===== src/rtl/ps2_kbd_ctrl.sv =====
// ps2_kbd_ctrl: receive side of the PS/2 keyboard port.
// Synchronizes the raw PS/2 pins, frames bytes (start, 8 data, odd parity,
// stop, with a timeout), folds E0/F0 prefixes into key events and queues
// those events in a FIFO that the CPU pops through the keyboard register.
module ps2_kbd_ctrl #(
  parameter int TIMEOUT_CYCLES = 5000,
  parameter int FIFO_DEPTH     = 8
) (
  input  logic        clk,
  input  logic        rst_n,
  input  logic        ps2_clk,
  input  logic        ps2_data,
  input  logic        ren,
  output logic [15:0] data,
  output logic        irq
);

  localparam int AW = $clog2(FIFO_DEPTH);
  localparam int TW = $clog2(TIMEOUT_CYCLES) + 1;
  localparam logic [TW-1:0] TMO_LAST = TW'(TIMEOUT_CYCLES - 1);

  typedef enum logic [1:0] {IDLE, DATA, PARITY, STOP} state_t;

  // Synchronizer and edge-history flops
  logic clk_s1_reg, clk_s2_reg, clk_hist_reg;
  logic data_s1_reg, data_s2_reg;
  logic fe;

  // Framing state
  state_t        state_reg, state_next;
  logic [2:0]    bit_cnt_reg, bit_cnt_next;
  logic [7:0]    shift_reg, shift_next;
  logic          par_reg, par_next;
  logic [TW-1:0] tmo_cnt_reg, tmo_cnt_next;
  logic          byte_vld_reg, byte_vld_next;
  logic [7:0]    byte_reg;
  logic          frame_bad;

  // Prefix decode
  logic ext_pend_reg, ext_pend_next;
  logic brk_pend_reg, brk_pend_next;
  logic push_evt;
  logic [9:0] push_entry;

  // Event FIFO
  logic [9:0]  mem [FIFO_DEPTH];
  logic [AW:0] wr_ptr_reg, rd_ptr_reg;
  logic        empty, full, pop, push, ovf_set;
  logic [9:0]  head;

  // Sticky status flags
  logic ovf_reg, ovf_next;
  logic err_reg, err_next;

  // A falling edge is a 1 in history followed by a 0 in the synced flop.
  assign fe = clk_hist_reg & ~clk_s2_reg;

  // Pin synchronizers; all reset to 1 so leaving reset never looks like an edge
  always_ff @(posedge clk) begin
    if (!rst_n) begin
      clk_s1_reg   <= 1'b1;
      clk_s2_reg   <= 1'b1;
      clk_hist_reg <= 1'b1;
      data_s1_reg  <= 1'b1;
      data_s2_reg  <= 1'b1;
    end else begin
      clk_s1_reg   <= ps2_clk;
      clk_s2_reg   <= clk_s1_reg;
      clk_hist_reg <= clk_s2_reg;
      data_s1_reg  <= ps2_data;
      data_s2_reg  <= data_s1_reg;
    end
  end

  // Frame sequencer next-state: advances only on fe, except the timeout abort
  always_comb begin
    state_next    = state_reg;
    bit_cnt_next  = bit_cnt_reg;
    shift_next    = shift_reg;
    par_next      = par_reg;
    byte_vld_next = 1'b0;
    frame_bad     = 1'b0;
    if (state_reg == IDLE || fe) tmo_cnt_next = '0;
    else                         tmo_cnt_next = tmo_cnt_reg + TW'(1);

    if (fe) begin
      case (state_reg)
        IDLE: begin
          // A high sample here is just line noise, not an error.
          if (!data_s2_reg) begin
            state_next   = DATA;
            bit_cnt_next = 3'd0;
          end
        end
        DATA: begin
          shift_next   = {data_s2_reg, shift_reg[7:1]};
          bit_cnt_next = bit_cnt_reg + 3'd1;
          if (bit_cnt_reg == 3'd7) state_next = PARITY;
        end
        PARITY: begin
          par_next   = data_s2_reg;
          state_next = STOP;
        end
        STOP: begin
          state_next = IDLE;
          if (data_s2_reg && ((^shift_reg) ^ par_reg)) byte_vld_next = 1'b1;
          else                                         frame_bad     = 1'b1;
        end
        default: state_next = IDLE;
      endcase
    end else if (state_reg != IDLE && tmo_cnt_reg == TMO_LAST) begin
      state_next   = IDLE;
      tmo_cnt_next = '0;
      frame_bad    = 1'b1;
    end
  end

  // Frame sequencer registers, including the one-cycle accepted-byte strobe
  always_ff @(posedge clk) begin
    if (!rst_n) begin
      state_reg    <= IDLE;
      bit_cnt_reg  <= 3'd0;
      shift_reg    <= 8'd0;
      par_reg      <= 1'b0;
      tmo_cnt_reg  <= '0;
      byte_vld_reg <= 1'b0;
      byte_reg     <= 8'd0;
    end else begin
      state_reg    <= state_next;
      bit_cnt_reg  <= bit_cnt_next;
      shift_reg    <= shift_next;
      par_reg      <= par_next;
      tmo_cnt_reg  <= tmo_cnt_next;
      byte_vld_reg <= byte_vld_next;
      if (byte_vld_next) byte_reg <= shift_reg;
    end
  end

  // Prefix folding: E0/F0 only arm flags, any other byte becomes an event
  always_comb begin
    ext_pend_next = ext_pend_reg;
    brk_pend_next = brk_pend_reg;
    push_evt      = 1'b0;
    push_entry    = {ext_pend_reg, brk_pend_reg, byte_reg};
    if (frame_bad) begin
      ext_pend_next = 1'b0;
      brk_pend_next = 1'b0;
    end else if (byte_vld_reg) begin
      if (byte_reg == 8'hE0) begin
        ext_pend_next = 1'b1;
      end else if (byte_reg == 8'hF0) begin
        brk_pend_next = 1'b1;
      end else begin
        push_evt      = 1'b1;
        ext_pend_next = 1'b0;
        brk_pend_next = 1'b0;
      end
    end
  end

  // FIFO control and sticky flags; a set in the same cycle as ren wins
  assign empty   = (wr_ptr_reg == rd_ptr_reg);
  assign full    = (wr_ptr_reg[AW] != rd_ptr_reg[AW]) &&
                   (wr_ptr_reg[AW-1:0] == rd_ptr_reg[AW-1:0]);
  assign pop     = ren & ~empty;
  assign push    = push_evt & (~full | pop);
  assign ovf_set = push_evt & full & ~pop;

  always_comb begin
    ovf_next = ovf_set   | (ovf_reg & ~ren);
    err_next = frame_bad | (err_reg & ~ren);
  end

  // Prefix flags, FIFO pointers and sticky status
  always_ff @(posedge clk) begin
    if (!rst_n) begin
      ext_pend_reg <= 1'b0;
      brk_pend_reg <= 1'b0;
      wr_ptr_reg   <= '0;
      rd_ptr_reg   <= '0;
      ovf_reg      <= 1'b0;
      err_reg      <= 1'b0;
    end else begin
      ext_pend_reg <= ext_pend_next;
      brk_pend_reg <= brk_pend_next;
      if (push) wr_ptr_reg <= wr_ptr_reg + (AW+1)'(1);
      if (pop)  rd_ptr_reg <= rd_ptr_reg + (AW+1)'(1);
      ovf_reg      <= ovf_next;
      err_reg      <= err_next;
    end
  end

  // FIFO storage; the head is read combinationally so a pop shows the next
  // entry in the very next cycle
  always_ff @(posedge clk) begin
    if (push) mem[wr_ptr_reg[AW-1:0]] <= push_entry;
  end

  assign head = empty ? 10'd0 : mem[rd_ptr_reg[AW-1:0]];
  assign data = {~empty, ovf_reg, err_reg, 3'b000, head};
  assign irq  = ~empty;

endmodule


===== config.mk =====
export PLATFORM = ihp-sg13g2
export DESIGN_NAME = ps2_kbd_ctrl
export DESIGN_NICKNAME = d
export VERILOG_FILES = /design/src/rtl/ps2_kbd_ctrl.sv
export SDC_FILE = /design/constraint.sdc
export NUM_CORES = 1
export LEC_CHECK = 0
export BUFFER_PORTS_ARGS = -buffer_cell sg13g2_buf_4
export CORE_ASPECT_RATIO = 1.5
export CORE_UTILIZATION = 60
export DETAILED_ROUTE_END_ITERATION = 8
export GPL_ROUTABILITY_DRIVEN = 1
export GPL_TIMING_DRIVEN = 0
export PLACE_DENSITY = 0.81
export SYNTH_ARGS = -nofsm -noshare
export SYNTH_HDL_FRONTEND = slang
export SYNTH_SLANG_ARGS = --single-unit
export TNS_END_PERCENT = 30

===== constraint.sdc =====
create_clock -name clk -period 1.8 [get_ports clk]
set_input_delay 0 -clock clk [delete_from_list [all_inputs] [get_ports clk]]
set_output_delay 0 -clock clk [all_outputs]
set_load 0.01 [all_outputs]

## After elaboration in Yosys (flattened, before gate mapping)

Memories as Yosys holds them, arrays and structs flattened. A register that Yosys moved wholly into a read port is not among the register bits.
Cells that the tools add are included.
W data, S select, Z words.

- Register bits after elaboration: 54
- Latch bits: 0
- Memory bits (writable): 80
- ROM bits: 0
- Bits of input ports: 5
- Logic and storage cells: 100
- Memories: 1

Memories:

| name | words | bits a word | read ports | clocked after memory_dff | write ports | RTL line | source |
|---|---|---|---|---|---|---|---|
| mem | 8 | 10 | 1 | 1 | 1 | 46 | `logic [9:0] mem [FIFO_DEPTH];` |

- Add/sub/neg operators: 4
- $mul: 0
- Div/mod/pow operators: 0
- Order comparisons: 0
- Eq/ne operators: 14
- Shift operators: 0
- Mux-type cells: 29
- Bitwise gates (word level): 18
- Reductions and logical operators: 16

Operators by type and width:

| operator | count |
|---|---|
| $mux W14 | 3 |
| $eq A8 B8 Y1 const B | 2 |
| $mux W1 | 16 |
| $add A14 B1 Y14 const B | 1 |
| $eq A14 B13 Y1 const B | 1 |
| $mux W10 | 1 |
| $mux W3 | 3 |
| $add A4 B1 Y4 const B | 2 |
| $mux W2 | 4 |
| $pmux W2 S4 | 1 |
| $reduce_and A2 Y1 | 4 |
| $reduce_xor A8 Y1 | 1 |
| $and A1 B1 Y1 | 7 |
| $not A1 Y1 | 7 |
| $ne A3 B3 Y1 const B | 2 |
| $pmux W3 S2 | 1 |
| $reduce_and A3 Y1 | 2 |
| $reduce_bool A2 Y1 | 3 |
| $eq A2 B2 Y1 const B | 2 |
| $eq A4 B4 Y1 | 1 |
| $ne A2 B2 Y1 const B | 2 |
| $add A3 B1 Y3 const B | 1 |
| $eq A3 B3 Y1 | 1 |
| $eq A3 B3 Y1 const B | 1 |
| other kinds (8) | 12 |

## Logic depth before layout (Yosys ltp)

Gate-level depths: netlist (run 1).

- Word-level depth: 10
- Gate-level depth with buffers: 9

## Least setup slack after synthesis (run 1)

Ideal clock, no wire load.

- Path kind: register to register
- Start: register shift_reg[1]
- End: memory mem[6][4]
- Setup time: 0.122 ns
- Data arrival time: 1.376 ns
- Required time: 1.678 ns
- Path slack: 0.302 ns
- Stages on the path, launching flop included: 10
- Path buffers: 3
- Period minus slack after synthesis: 1.498 ns
- Cell sequence: dfrbpq_1 xnor2_1 xnor2_1 xnor2_1 mux2_1 buf_2 buf_4 nor4_2 buf_8 mux2_1

- Longest elaborated chain between the ends: 10

RTL lines:

| element | RTL line | source |
|---|---|---|
| start, declared | 32 | `logic [7:0] shift_reg, shift_next;` |
| start signal, assigned | 131 | `shift_reg <= shift_next;` |
| $reduce_xor A8 Y1 | 106 | `if (data_s2_reg && ((^shift_reg) ^ par_reg)) byte_vld_next = 1'b1;` |
| $xor A1 B1 Y1 | 106 |  |
| $logic_and A1 B1 Y1 | 106 |  |
| $mux W1 | 106 |  |
| $mux W1 | 87 | `case (state_reg)` |
| $mux W1 | 86 | `if (fe) begin` |
| $mux W1 | 145 | `if (frame_bad) begin` |
| $and A1 B1 Y1 | 166 | `assign push = push_evt & (~full \| pop);` |
| $mux W1 | 196 | `if (push) mem[wr_ptr_reg[AW-1:0]] <= push_entry;` |
| $mux W1 (implied by the code) | 196 |  |
| end, declared | 46 |  |

No other way between the ends.

## Worst setup path after layout (run 1)

- Start: register wr_ptr_reg[0]
- End: memory mem[4][6]

- Longest elaborated chain between the ends: 7
- Elaborated cells on any way between the ends: 10
- Those cells by class: 2 x eq/ne; 2 x mux; 5 x bitwise; 1 x reduce/logical

RTL lines:

| element | RTL line | source |
|---|---|---|
| start, declared | 47 | `logic [AW:0] wr_ptr_reg, rd_ptr_reg;` |
| start signal, assigned | 186 | `if (push) wr_ptr_reg <= wr_ptr_reg + (AW+1)'(1);` |
| $eq A4 B4 Y1 / $eq A3 B3 Y1 (equally long branches) | 162, 164 |  |
| $not A1 Y1 / $logic_and A1 B1 Y1 (equally long branches) | 165, 163 |  |
| $and A1 B1 Y1 / $not A1 Y1 (equally long branches) | 165, 166 |  |
| $or A1 B1 Y1 | 166 |  |
| $and A1 B1 Y1 | 166 |  |
| $mux W1 | 196 |  |
| $mux W1 (implied by the code) | 196 |  |

Several ways; a longest one is shown, not always the timed one.

==> results of run 1 <==
==> repair_timing <==
item / in CTS / in global routing
setup buffers: 8 / 8
pin swaps: 6 / 13
resized for setup: 23 / 24
hold buffers: 4 / 0
endpoints found under the setup margin: 86 / 76
hold endpoints to repair: 9 / 0
==> placed cells by master, fill, tap and decap left out, drive strengths merged, types with 2 or more instances in the layout <==
| cell type | Yosys | layout |
|---|---|---|
| and4 | 2 | 2 |
| xnor2 | 15 | 15 |
| dfrbpq | 137 | 137 |
| nand2 | 23 | 23 |
| a221oi | 2 | 2 |
| nor2b | 3 | 3 |
| nor3 | 8 | 8 |
| and3 | 4 | 4 |
| or3 | 3 | 3 |
| nor2 | 33 | 33 |
| and2 | 26 | 26 |
| or2 | 2 | 2 |
| a21oi | 20 | 20 |
| mux2 | 100 | 100 |
| buf | 50 | 168 |
| nand2b | 22 | 22 |
| nor4 | 12 | 12 |
| inv | 11 | 20 |
| dlygate4sd3 | 0 | 4 |
| o21ai | 6 | 6 |
| a22oi | 4 | 4 |
| nand3 | 11 | 11 |
| tiehi | 1 | 137 |
| tielo | 1 | 3 |
| mux4 | 20 | 20 |
| nand4 | 3 | 3 |
| xor2 | 15 | 15 |
==> worst reg2reg max path: stages (launching register included) <==
cell and delay [ns]:
dfrbpq_2 0.21, buf_16 0.08, buf_8 0.08, xor2_1 0.15, nor4_2 0.08, a221oi_1 0.15
buf_2 0.13, nand2_2 0.10, buf_1 0.11, nor4_2 0.16, buf_8 0.13, buf_8 0.09
mux2_1 0.17
==> worst paths after layout <==
| kind | to | cells past startpoint | startpoint |
|---|---|---|---|
| worst max-delay path | mem[4][6] | 12 | wr_ptr_reg[0] |
| worst min-delay path | clk_s1_reg | 3 | ps2_clk |
| worst max register to register | mem[4][6] | 12 | wr_ptr_reg[0] |
| worst min register to register | clk_s2_reg | 1 | clk_s1_reg |
==> kinds of logic (layout without fill, tap and decap cells) <==
logic type,after synthesis,in the layout,synth area share (%)
compound gates,33,33,2.65
xor+xnor,30,30,3.59
other cells,2,140,0.120
simple gates,152,152,11.7
buf+inv,61,192,5.29
mux,120,120,21.3
flops,137,137,55.4
==> routing by layer <==
metal	track usage (%)	wire, um	part of all wire (%)	vias to the layer above
Metal1	-	-	-	2374
Metal4	0.482	1530	7.1	0
Metal5	0	0	0	-
Metal2	26.2	12600	58	2070
Metal3	12.1	7490	35	147
==> per-stage QoR <==
step / cell area (um2) / hold WS [ns] / total power, mW
after floorplan: 13100 / 0.0968 / 4.20
after global placement: 13400 / 0.162 / 4.21
after detailed placement: 13600 / 0.163 / 4.21
after CTS: 15400 / 0.160 / 7.95
after global routing: 15600 / 0.178 / 8.12
final: 15600 / 0.181 / 7.95
==> power by group through the flow <==
stage | Combinational [mW] | Sequential, mW | Clock [mW]
2_1_floorplan | 0.0470 | 4.15 | 0
3_3_place_gp | 0.0561 | 4.15 | 0
3_5_place_dp | 0.0599 | 4.15 | 0
4_1_cts | 0.0654 | 4.12 | 3.76
5_1_grt | 0.0867 | 4.12 | 3.91
6_report | 0.0747 | 4.12 | 3.75
==> cell type report <==
class / instances / area (um2) / share of cell area [%]
buffer: 50 / 595 / 3.81
clock buffer: 49 / 1500 / 9.64
clock inverter: 9 / 49.0 / 0.314
inverter: 11 / 59.9 / 0.384
multi-input combinational: 335 / 4780 / 30.6
sequential: 137 / 6720 / 43.1
tie: 140 / 1020 / 6.51
timing repair buffer: 73 / 878 / 5.63
==> flow_results.org, run 1 <==
** Status
- The run finished, with violations left.
- The checks that failed: fanout limit.

** Layout
- Antenna Cells :: 0
- Once layout is complete, the cells apart from fillers number 804.
- Area growth from synthesis to layout :: 28.8%
- The filler cells instantiated in the layout total 708.
- In the final layout, the share of cells above drive strength 1 is 15.7%.
- Fin nets :: 802
- Max FFs per register :: 80
- Cells fill 79.3% of the core in the end.

** Drt
- Before antenna repair, the detailed router went through 4 iterations.
- After detailed routing, the average wire length per cell comes to 26.9 um.
- Once detail routing completed, the nets flagged for antenna violations numbered 0.
- The first routing iteration left 312 violations.
- Vias/cell :: 5.71
- After detailed routing, the number of remaining DRC violations is 0.
- Wires add up to 21700 um.
- Vias :: 4591

** Clock tree
- Clock slew at the register clock pins of the worst setup and hold paths :: 0.03 ns
- For the worst-skew pair, the clock arrives at the later sink with an insertion delay of 0.37 ns.
- The H-tree was split into 5 levels.
- TritonCTS created 49 clock buffers.
- Counting along the longest clock path gives a buffer depth of 3.
- Counting every sink on the clock net gives 137.
- CTS tree :: built
- CTS Root Buffer Type :: buf_8

** Placed design
- The congestion estimate from routability-driven global placement came to 0.480.
- Timing analysis after detailed placement gives a worst setup slack of -0.391 ns.
- Detailed placement HPWL :: 15500 um
- Placed cells :: 726
- Count of buffers inserted at the top-level ports :: 17

** Synth
- After synthesis, flip-flops and latches occupy 55.4% of the total area.
- Leading cell type by number of instances after synthesis :: dfrbpq_1
- Yosys cell types :: 34
- Mean post-synth cell area :: 22.6 um2
- For this run, the number of Yosys warnings is 1.
- Post-Syn Area :: 12100 um2
- Gate count of the mapped netlist :: 535
- For this run, the leading register cell type out of synthesis is dfrbpq_1.
- By count the netlist is led by dfrbpq_1 (137), mux2_1 (100), nor2_1 (33).
- Area contributors post-synth :: dfrbpq_1 (55%), mux2_1 (15%), mux4_1 (6.3%)
- Counting flops and latches in the post-synthesis netlist gives 137.
- After synthesis, the largest area contributor takes up 55.4% of total cell area.
- Area leader, netlist :: dfrbpq_1

** Power
- Portion of total power attributed to the clock network :: 47.2%
- For this design the ratio of total power to cell area is 510 nW/um2.
- Sequential cells account for 51.9% of the total power.
- Peak VDD IR :: 6.35 mV
- In this run, the combinational gates consume 0.9% of the power.
- Summed over all nets, the switching power comes to 1.17 mW.
- P_int :: 6.78 mW
- Leakage dissipation :: 385 nW
- Of the total power, the share spent switching nets is 14.7%.

** STA
- Dividing the final minimum period by the clock period gives 97.2%.
- For the pin with the worst max-slew slack, the measured transition is 0.304 ns.
- Finish-stage setup viols :: 0
- Setup repair after global routing could not meet its margin everywhere.
- Based on the critical path, the design can be clocked at up to 0.572 GHz.
- Setup slack on the critical path of the routed design comes to 0.0512 ns.
- Max-fanout violation count :: 1
- Setup TNS after final layout :: 0 ns
- Final hold violation count :: 0
- Measured against its own limit, the worst slew margin works out to 87.9%.
- Fin Clk Skew :: 0.00868 ns
- Final slew viol count :: 0
- After layout, the minimum clock period comes to 1.75 ns.

** Job
- Across the run, the number of max-cap violations was 0.

** Floorplanning
- Die area :: 31600 um2
- The initial utilization of the core area, before any placement, comes to 61.6%.
- Core area :: 19700 um2
- The die is 209 um tall.
- The floorplan step set the die width to 151 um.
- Across the placement rows, the number of tap cells is 0.
- In this run the count of I/O pins placed on the die edge is 22.
- The floorplan has 45 rows.

** Critical path
- Highest-delay cell along the critical path :: dfrbpq_2
- Maximum fanout encountered on the critical timing path :: 8
- STA classifies the critical path startpoint as a flip-flop.
- Crit. End Element :: flip-flop
- CP most frequent cell :: buf_8
- Across all register-to-register paths, the minimum setup slack is 0.05 ns.
- For the worst setup path, the data required time is 2.05 ns.
- The worst setup path is of the reg -> reg kind.
- Critical path arrival :: 1.99 ns
- Crit path max-delay family :: buffers and inverters
- The largest single stage delay on the critical path is 0.21 ns.
- Count of buffering cells on the critical path with inverters included :: 6
- The critical path goes through buf_16, buf_8, xor2_1, nor4_2, a221oi_1, buf_2, nand2_2, buf_1, nor4_2, buf_8, buf_8, mux2_1.

** Global routing
- GR Overflow Total :: 0
- In the global route stage, overall resource usage came out at 9.39%.
- Entering global routing, the biggest net connects 17 pins.
- Antenna violations before repair :: 0
- Number of global-route vias before repair :: 4880
- Wire length of the first global-routing pass :: 33400 um

** Worst hold path
- Worst min-delay path class :: in -> reg
Note: power is estimated with default switching activity, not from simulation.
==> inputs of run 2 (changes only) <==
Settings changed: CAP_MARGIN set to 20, CELL_PAD_IN_SITES_DETAIL_PLACEMENT set to 2, CELL_PAD_IN_SITES_GLOBAL_PLACEMENT set to 2, CORE_MARGIN set to 30, CORE_UTILIZATION 60 to 46, PLACE_DENSITY 0.81 to unset, PLACE_DENSITY_LB_ADDON set to 0.1.
==> flow_results.org, run 2 (synthesis results as in run 1) <==
** Status
- Result of the run :: finished with violations
- The checks that failed: fanout limit, setup timing.

** Placed design
- Count of buffers inserted at the top-level ports :: 17
- Detailed placement HPWL :: 19100 um
- Standard cell area after detailed placement :: 13600 um2
- Routability-driven placement finished with a final weighted congestion of 0.506.
- Worst slack, placed :: -0.434 ns

** Clock tree
- Clock latency on the worst-skew pair :: 0.38 ns
- H-tree level count :: 5
- Clock slew at the register clock pins of the worst setup and hold paths :: 0.03 ns
- TritonCTS created 49 clock buffers.
- Number of sinks on the clock net :: 137
- The longest clock path from root to sink contains 3 buffers.
- CTS Root Buffer Type :: buf_8
- CTS tree :: built

** Drt
- In the routed design, unresolved DRC markers number 0.
- Number of iterations in the first detailed-routing pass :: 4
- Dividing the detail-routed via count by the number of cells gives 6.18.
- Summed over all nets, wire length on Metal3 after detailed routing comes to 9880 um.
- Routed wire length :: 31300 um
- Remaining number of nets flagged by the antenna check after routing :: 0
- Total routed wire length on the Metal2 layer :: 19600 um
- Vias :: 5081
- Metal4 Routed Length :: 1770 um
- Starting DRT DRC Count :: 289
- After detailed routing, the average wire length per cell comes to 38.0 um.

** STA
- Final worst-path cycle share :: 108%
- Timing would allow up to 0.514 GHz.
- Final hold violation count :: 0
- Final critical delay including setup and external delays :: 1.95 ns
- In the final timing run, aggregate negative setup slack is -2.74 ns.
- Transition time at the pin with the least slew margin :: 0.315 ns
- Finish-stage setup viols :: 62
- Relative slew slack :: 87.5%
- Fin Clk Skew :: 0.00901 ns
- Crit path setup slack, layout :: -0.146 ns
- Hold is met by 0.177 ns.
- Final slew viol count :: 0
- The number of max-fanout violations in the final report came to 1.
- Setup repair after global routing could not meet its margin everywhere.

** Critical path
- Broken down by cell family, the worst path's largest delay share belongs to simple AND/OR/NAND/NOR gates.
- The most numerous cell type found on the critical path is buf_8.
- Highest-delay cell along the critical path :: or3_1
- Count of buffering cells on the critical path with inverters included :: 5
- Data on the critical path is required at its endpoint by 2.05 ns.
- Maximum fanout encountered on the critical timing path :: 8
- Critical path arrival :: 2.20 ns
- Cells along the critical path :: buf_16, buf_8, xor2_1, nor4_2, a221oi_1, buf_2, nand4_1, or3_1, buf_8, buf_1, mux2_1
- The critical path is of the reg -> reg type.
- STA classifies the critical path startpoint as a flip-flop.
- Slowest stage delay, CP :: 0.27 ns
- Crit. End Element :: flip-flop

** Power
- VDD sags by at most 14.7 mV.
- Power spread over the standard cell area amounts to 510 nW/um2.
- Leakage dissipation :: 741 nW
- Pwr Total :: 8.11 mW

** Global routing
- The initial antenna violation count came to 0.
- Entering global routing, the biggest net connects 17 pins.
- GR Overflow Total :: 0
- The first global-routing pass estimated 41000 um of wire.
- Overall Global Routing Usage :: 7.52%
- Number of global-route vias before repair :: 5122

** Layout
- Proportion of layout cells with a drive suffix above 1 :: 16.1%
- Max FFs per register :: 80
- Fin nets :: 820
- Highest-count cells in the layout ignoring fill and taps :: tiehi (137), dfrbpq_1 (132), mux2_1 (100)
- Compared with the post-synthesis result, the final layout area differs by 31.3%.
- Antenna Cells :: 0
- Most frequent standard cell in the layout excluding fill and tap cells :: tiehi
- Area of all placed cells without fillers :: 15900 um2

** Floorplanning
- Starting density of the core :: 46.7%
- Across the placement rows, the number of tap cells is 0.
- Die area :: 49800 um2
- Core Rows :: 52
- Overall die height :: 259 um
- From left edge to right edge, the die measures 193 um.
- Core area :: 25900 um2
- Top-Level Pins :: 22

** Job
- Maximum Capacitance Violations :: 0

** Worst hold path
- The tightest min-delay check is of the in -> reg type.
[run 2: area by class of cell]
type | count | area [um2]
Buffer | 50 | 637
Timing Repair Buffer | 91 | 1140
Tie cell | 140 | 1020
Clock inverter | 9 | 49.0
Inverter | 11 | 59.9
Fill cell | 1378 | 10000
Sequential cell | 137 | 6720
Clock buffer | 49 | 1500
Multi-Input combinational cell | 335 | 4780
[run 2: report_power, final]
group | internal, mW | switching (mW)
clock network | 2.65 | 1.25
registers | 4.12 | 0.00140
logic | 0.0167 | 0.0673
total | 6.78 | 1.32
[run 2: what timing repair did]
item                       CTS  global route
hold buffers                 4             0
setup buffers                7            27
hold endpoints to repair     7             0
gates resized for setup     36            32
pin swaps                    8            14
setup endpoints to repair   91            76
[run 2: worst paths after layout]
kind | start | endpoint | slack, ns | cells after the start
setup / recovery | wr_ptr_reg[0] | mem[3][2] | -0.15 | 11
hold reg to reg | data_s1_reg | data_s2_reg | 0.27 | 1
hold / removal | ps2_clk | clk_s1_reg | 0.18 | 3
setup reg to reg | wr_ptr_reg[0] | mem[3][2] | -0.15 | 11
[run 2: worst reg2reg max path: stages (launching register included)]
cell and delay [ns]:
dfrbpq_2 0.22, buf_16 0.09, buf_8 0.08, xor2_1 0.16
nor4_2 0.10, a221oi_1 0.18, buf_2 0.15, nand4_1 0.21
or3_1 0.27, buf_8 0.11, buf_1 0.11, mux2_1 0.15
[run 2: routing by layer]
| metal | vias to the layer above | GRT usage, % | share of wire (%) |
|---|---|---|---|
| Metal2 | 2503 | 22.9 | 63 |
| Metal1 | 2425 | - | - |
| Metal5 | - | 0 | 0 |
| Metal4 | 0 | 0.0360 | 5.7 |
| Metal3 | 153 | 8.73 | 32 |
[run 2: per-stage QoR]
stage | instances | utilization (%)
3_5_place_dp | 726 | 52.5
6_report | 822 | 61.3
2_1_floorplan | 673 | -
5_1_grt | 822 | 61.3
3_3_place_gp | 690 | 51.5
4_1_cts | 795 | 59.5
==> inputs of run 3 (changes only) <==
==> constraint.sdc (replaced) <==
create_clock -name clk -period 1.8 [get_ports clk]
set_input_delay 0.45 -clock clk [delete_from_list [all_inputs] [get_ports clk]]
set_output_delay 0.45 -clock clk [all_outputs]
set_load 0.01 [all_outputs]
==> flow_results.org, run 3 (synthesis results as in run 1) <==
** Status
- The flow ran to the end, but the final reports show violations.
- The checks that failed: fanout limit, setup timing.

** Power
- In this run the static leakage power is 733 nW.
- In this run the power density over the cells is 505 nW/um2.
- P_int :: 6.78 mW
- In this run, flip-flops and latches consume 50.8% of the power.
- Pwr Total :: 8.11 mW
- Summed over all nets, the switching power comes to 1.33 mW.
- Net switching is 16.4% of the power.
- Per report_power, the clock group accounts for 48.2% of the total.
- Peak VDD IR :: 6.93 mV
- The share of total power dissipated in combinational logic is 1.0%.

** Drt
- Vias/cell :: 6.39
- Routed wire length :: 33300 um
- In the routed design, unresolved DRC markers number 0.
- Number of iterations in the first detailed-routing pass :: 4
- The routed layout has 5156 vias.
- WL/cell :: 41.3 um
- For this block, the initial DRC count from the detailed router was 259.
- Remaining number of nets flagged by the antenna check after routing :: 0

** STA
- Relative slew slack :: 88.9%
- The tightest hold path in the finished design has a slack of 0.244 ns.
- Final worst-path cycle share :: 108%
- Crit path setup slack, layout :: -0.147 ns
- Finish-stage setup viols :: 77
- Final hold violation count :: 0
- Between clock sinks in the finished design, the worst skew comes to 0.00967 ns.
- Based on the critical path, the design can be clocked at up to 0.514 GHz.
- The max-slew violation count is 0.
- The number of max-fanout violations in the final report was 1.
- Final critical delay including setup and external delays :: 1.95 ns
- In the final timing run, aggregate negative setup slack is -3.76 ns.
- For the pin with the worst max-slew slack, the measured transition is 0.278 ns.
- Setup repair after global routing missed its margin :: true

** Critical path
- The worst register-to-register path begins at rd_ptr_reg[1].
- The setup check on the worst reg-to-reg path leaves a slack of -0.11 ns.
- Maximum fanout encountered on the critical timing path :: 8
- Critical path arrival :: 1.50 ns
- Crit. End Element :: primary output
- STA classifies the critical path startpoint as a flip-flop.
- The endpoint identified for the worst register-to-register timing path is mem[4][9].
- Worst R2R Path Depth :: 12
- At the worst endpoint, the required time is 1.35 ns.
- Type of the worst setup path :: reg -> out

** Global routing
- Overall Global Routing Usage :: 7.97%
- For this run the aggregate overflow at the end of global routing stands at 0.
- Antenna violations before repair :: 0
- Number of global-route vias before repair :: 5231
- Pin count of the biggest net entering global routing :: 17
- Wire length of the first global-routing pass :: 42900 um

** Layout
- 0 antenna diodes ended up in the layout.
- Filler cells :: 1380
- Proportion of layout cells with a drive suffix above 1 :: 19.2%
- Max FFs per register :: 80
- Area growth from synthesis to layout :: 32.6%
- Fin nets :: 805
- In the layout the commonest cells are tiehi (137), dfrbpq_1 (129), mux2_1 (100).
- Most frequent standard cell in the layout excluding fill and tap cells :: tiehi

** Clock tree
- TritonCTS built the clock tree.
- Clock slew at the register clock pins of the worst setup and hold paths :: 0.03 ns
- CTS Root Buffer Type :: buf_8
- No sink is reached through more buffers than the 3 on the longest clock path.
- After clock tree synthesis, the flow added hold-fix buffers numbering 0.
- H-tree level count :: 5
- The number of clock buffers added by TritonCTS is 49.
- CTS saw 137 sinks.
- The later pin in the worst-skew pair is clocked with a latency of 0.37 ns.

** Floorplanning
- The die covers 49800 um2.
- Die width :: 193 um
- Top-Level Pins :: 22
- Core Rows :: 52
- Core area :: 25900 um2
- N_taps :: 0
- The initial utilization of the core area, before any placement, comes to 46.7%.
- Measured along the y axis, the die boundary spans 259 um.

** Placed design
- Routability Congestion :: 0.506
- Detailed placement HPWL :: 19100 um
- Worst slack, placed :: -0.434 ns
- Count of buffers inserted at the top-level ports :: 17

** Worst hold path
- The tightest min-delay check is of the in -> reg type.
- Counting instances, the worst hold path has a depth of 2.
- Worst min-delay path startpoint :: ps2_clk
- Endpoint, Worst Hold :: clk_s1_reg

** Job
- Maximum Capacitance Violations :: 0
==> run 3: repair_timing <==
action,CTS,global route
pin swaps,9,11
setup buffers,13,12
endpoints found under the setup margin,91,88
gates resized for setup,69,40
==> run 3: how the worst max path moves through the flow <==
stage          slack (ns)         to     startpoint
6_report            -0.15   data[15]  rd_ptr_reg[1]
5_1_grt             -0.26   data[15]  rd_ptr_reg[1]
4_1_cts             -0.04   data[15]  wr_ptr_reg[2]
3_5_place_dp        -0.43  mem[5][6]  wr_ptr_reg[0]
3_3_place_gp        -0.03    data[0]      flip-flop
2_1_floorplan        0.30  mem[6][4]   shift_reg[1]
==> run 3: power groups by stage <==
stage          Clock [mW]  Combinational (mW)  Sequential [mW]
3_3_place_gp            0              0.0574             4.15
3_5_place_dp            0              0.0618             4.15
2_1_floorplan           0              0.0470             4.15
5_1_grt              4.06              0.0945             4.12
6_report             3.91              0.0827             4.12
4_1_cts              3.82              0.0621             4.12
==> run 3: critical path, cell delays in order, from the launching register on <==
cell	delay [ns]
dfrbpq_1	0.25
xor2_1	0.15
nor4_2	0.27
buf_2	0.17
buf_8	0.10
inv_2	0.04
buf_1	0.06
buf_4	0.07
==> run 3: layout make-up <==
cell class	instances	area (um2)	share of cell area (%)
repair buffers	78	1300	8.08
flip-flops and latches	137	6730	41.9
inverters	11	61.7	0.384
clock inverters	9	49.0	0.305
tie cells	140	1020	6.32
clock buffers	49	1500	9.36
plain buffers	48	581	3.61
multi-input cells	335	4830	30.1
==> run 3: stage by stage <==
| step | utilization [%] | cell area (um2) | std cells |
|---|---|---|---|
| floorplan | - | 13100 | 673 |
| global placement | 51.5 | 13400 | 690 |
| detailed placement | 52.5 | 13600 | 726 |
| CTS | 60.0 | 15600 | 795 |
| global route | 61.9 | 16100 | 807 |
| finish | 61.9 | 16100 | 807 |
==> run 3: metal layers <==
metal / GRT usage (%) / vias up / wire, um / share of wire [%]
Metal1: - / 2388 / - / -
Metal2: 23.7 / 2614 / 20800 / 62
Metal3: 9.38 / 150 / 10800 / 32
Metal4: 0.495 / 4 / 1680 / 5.1
Metal5: 0 / - / 37 / 0.11
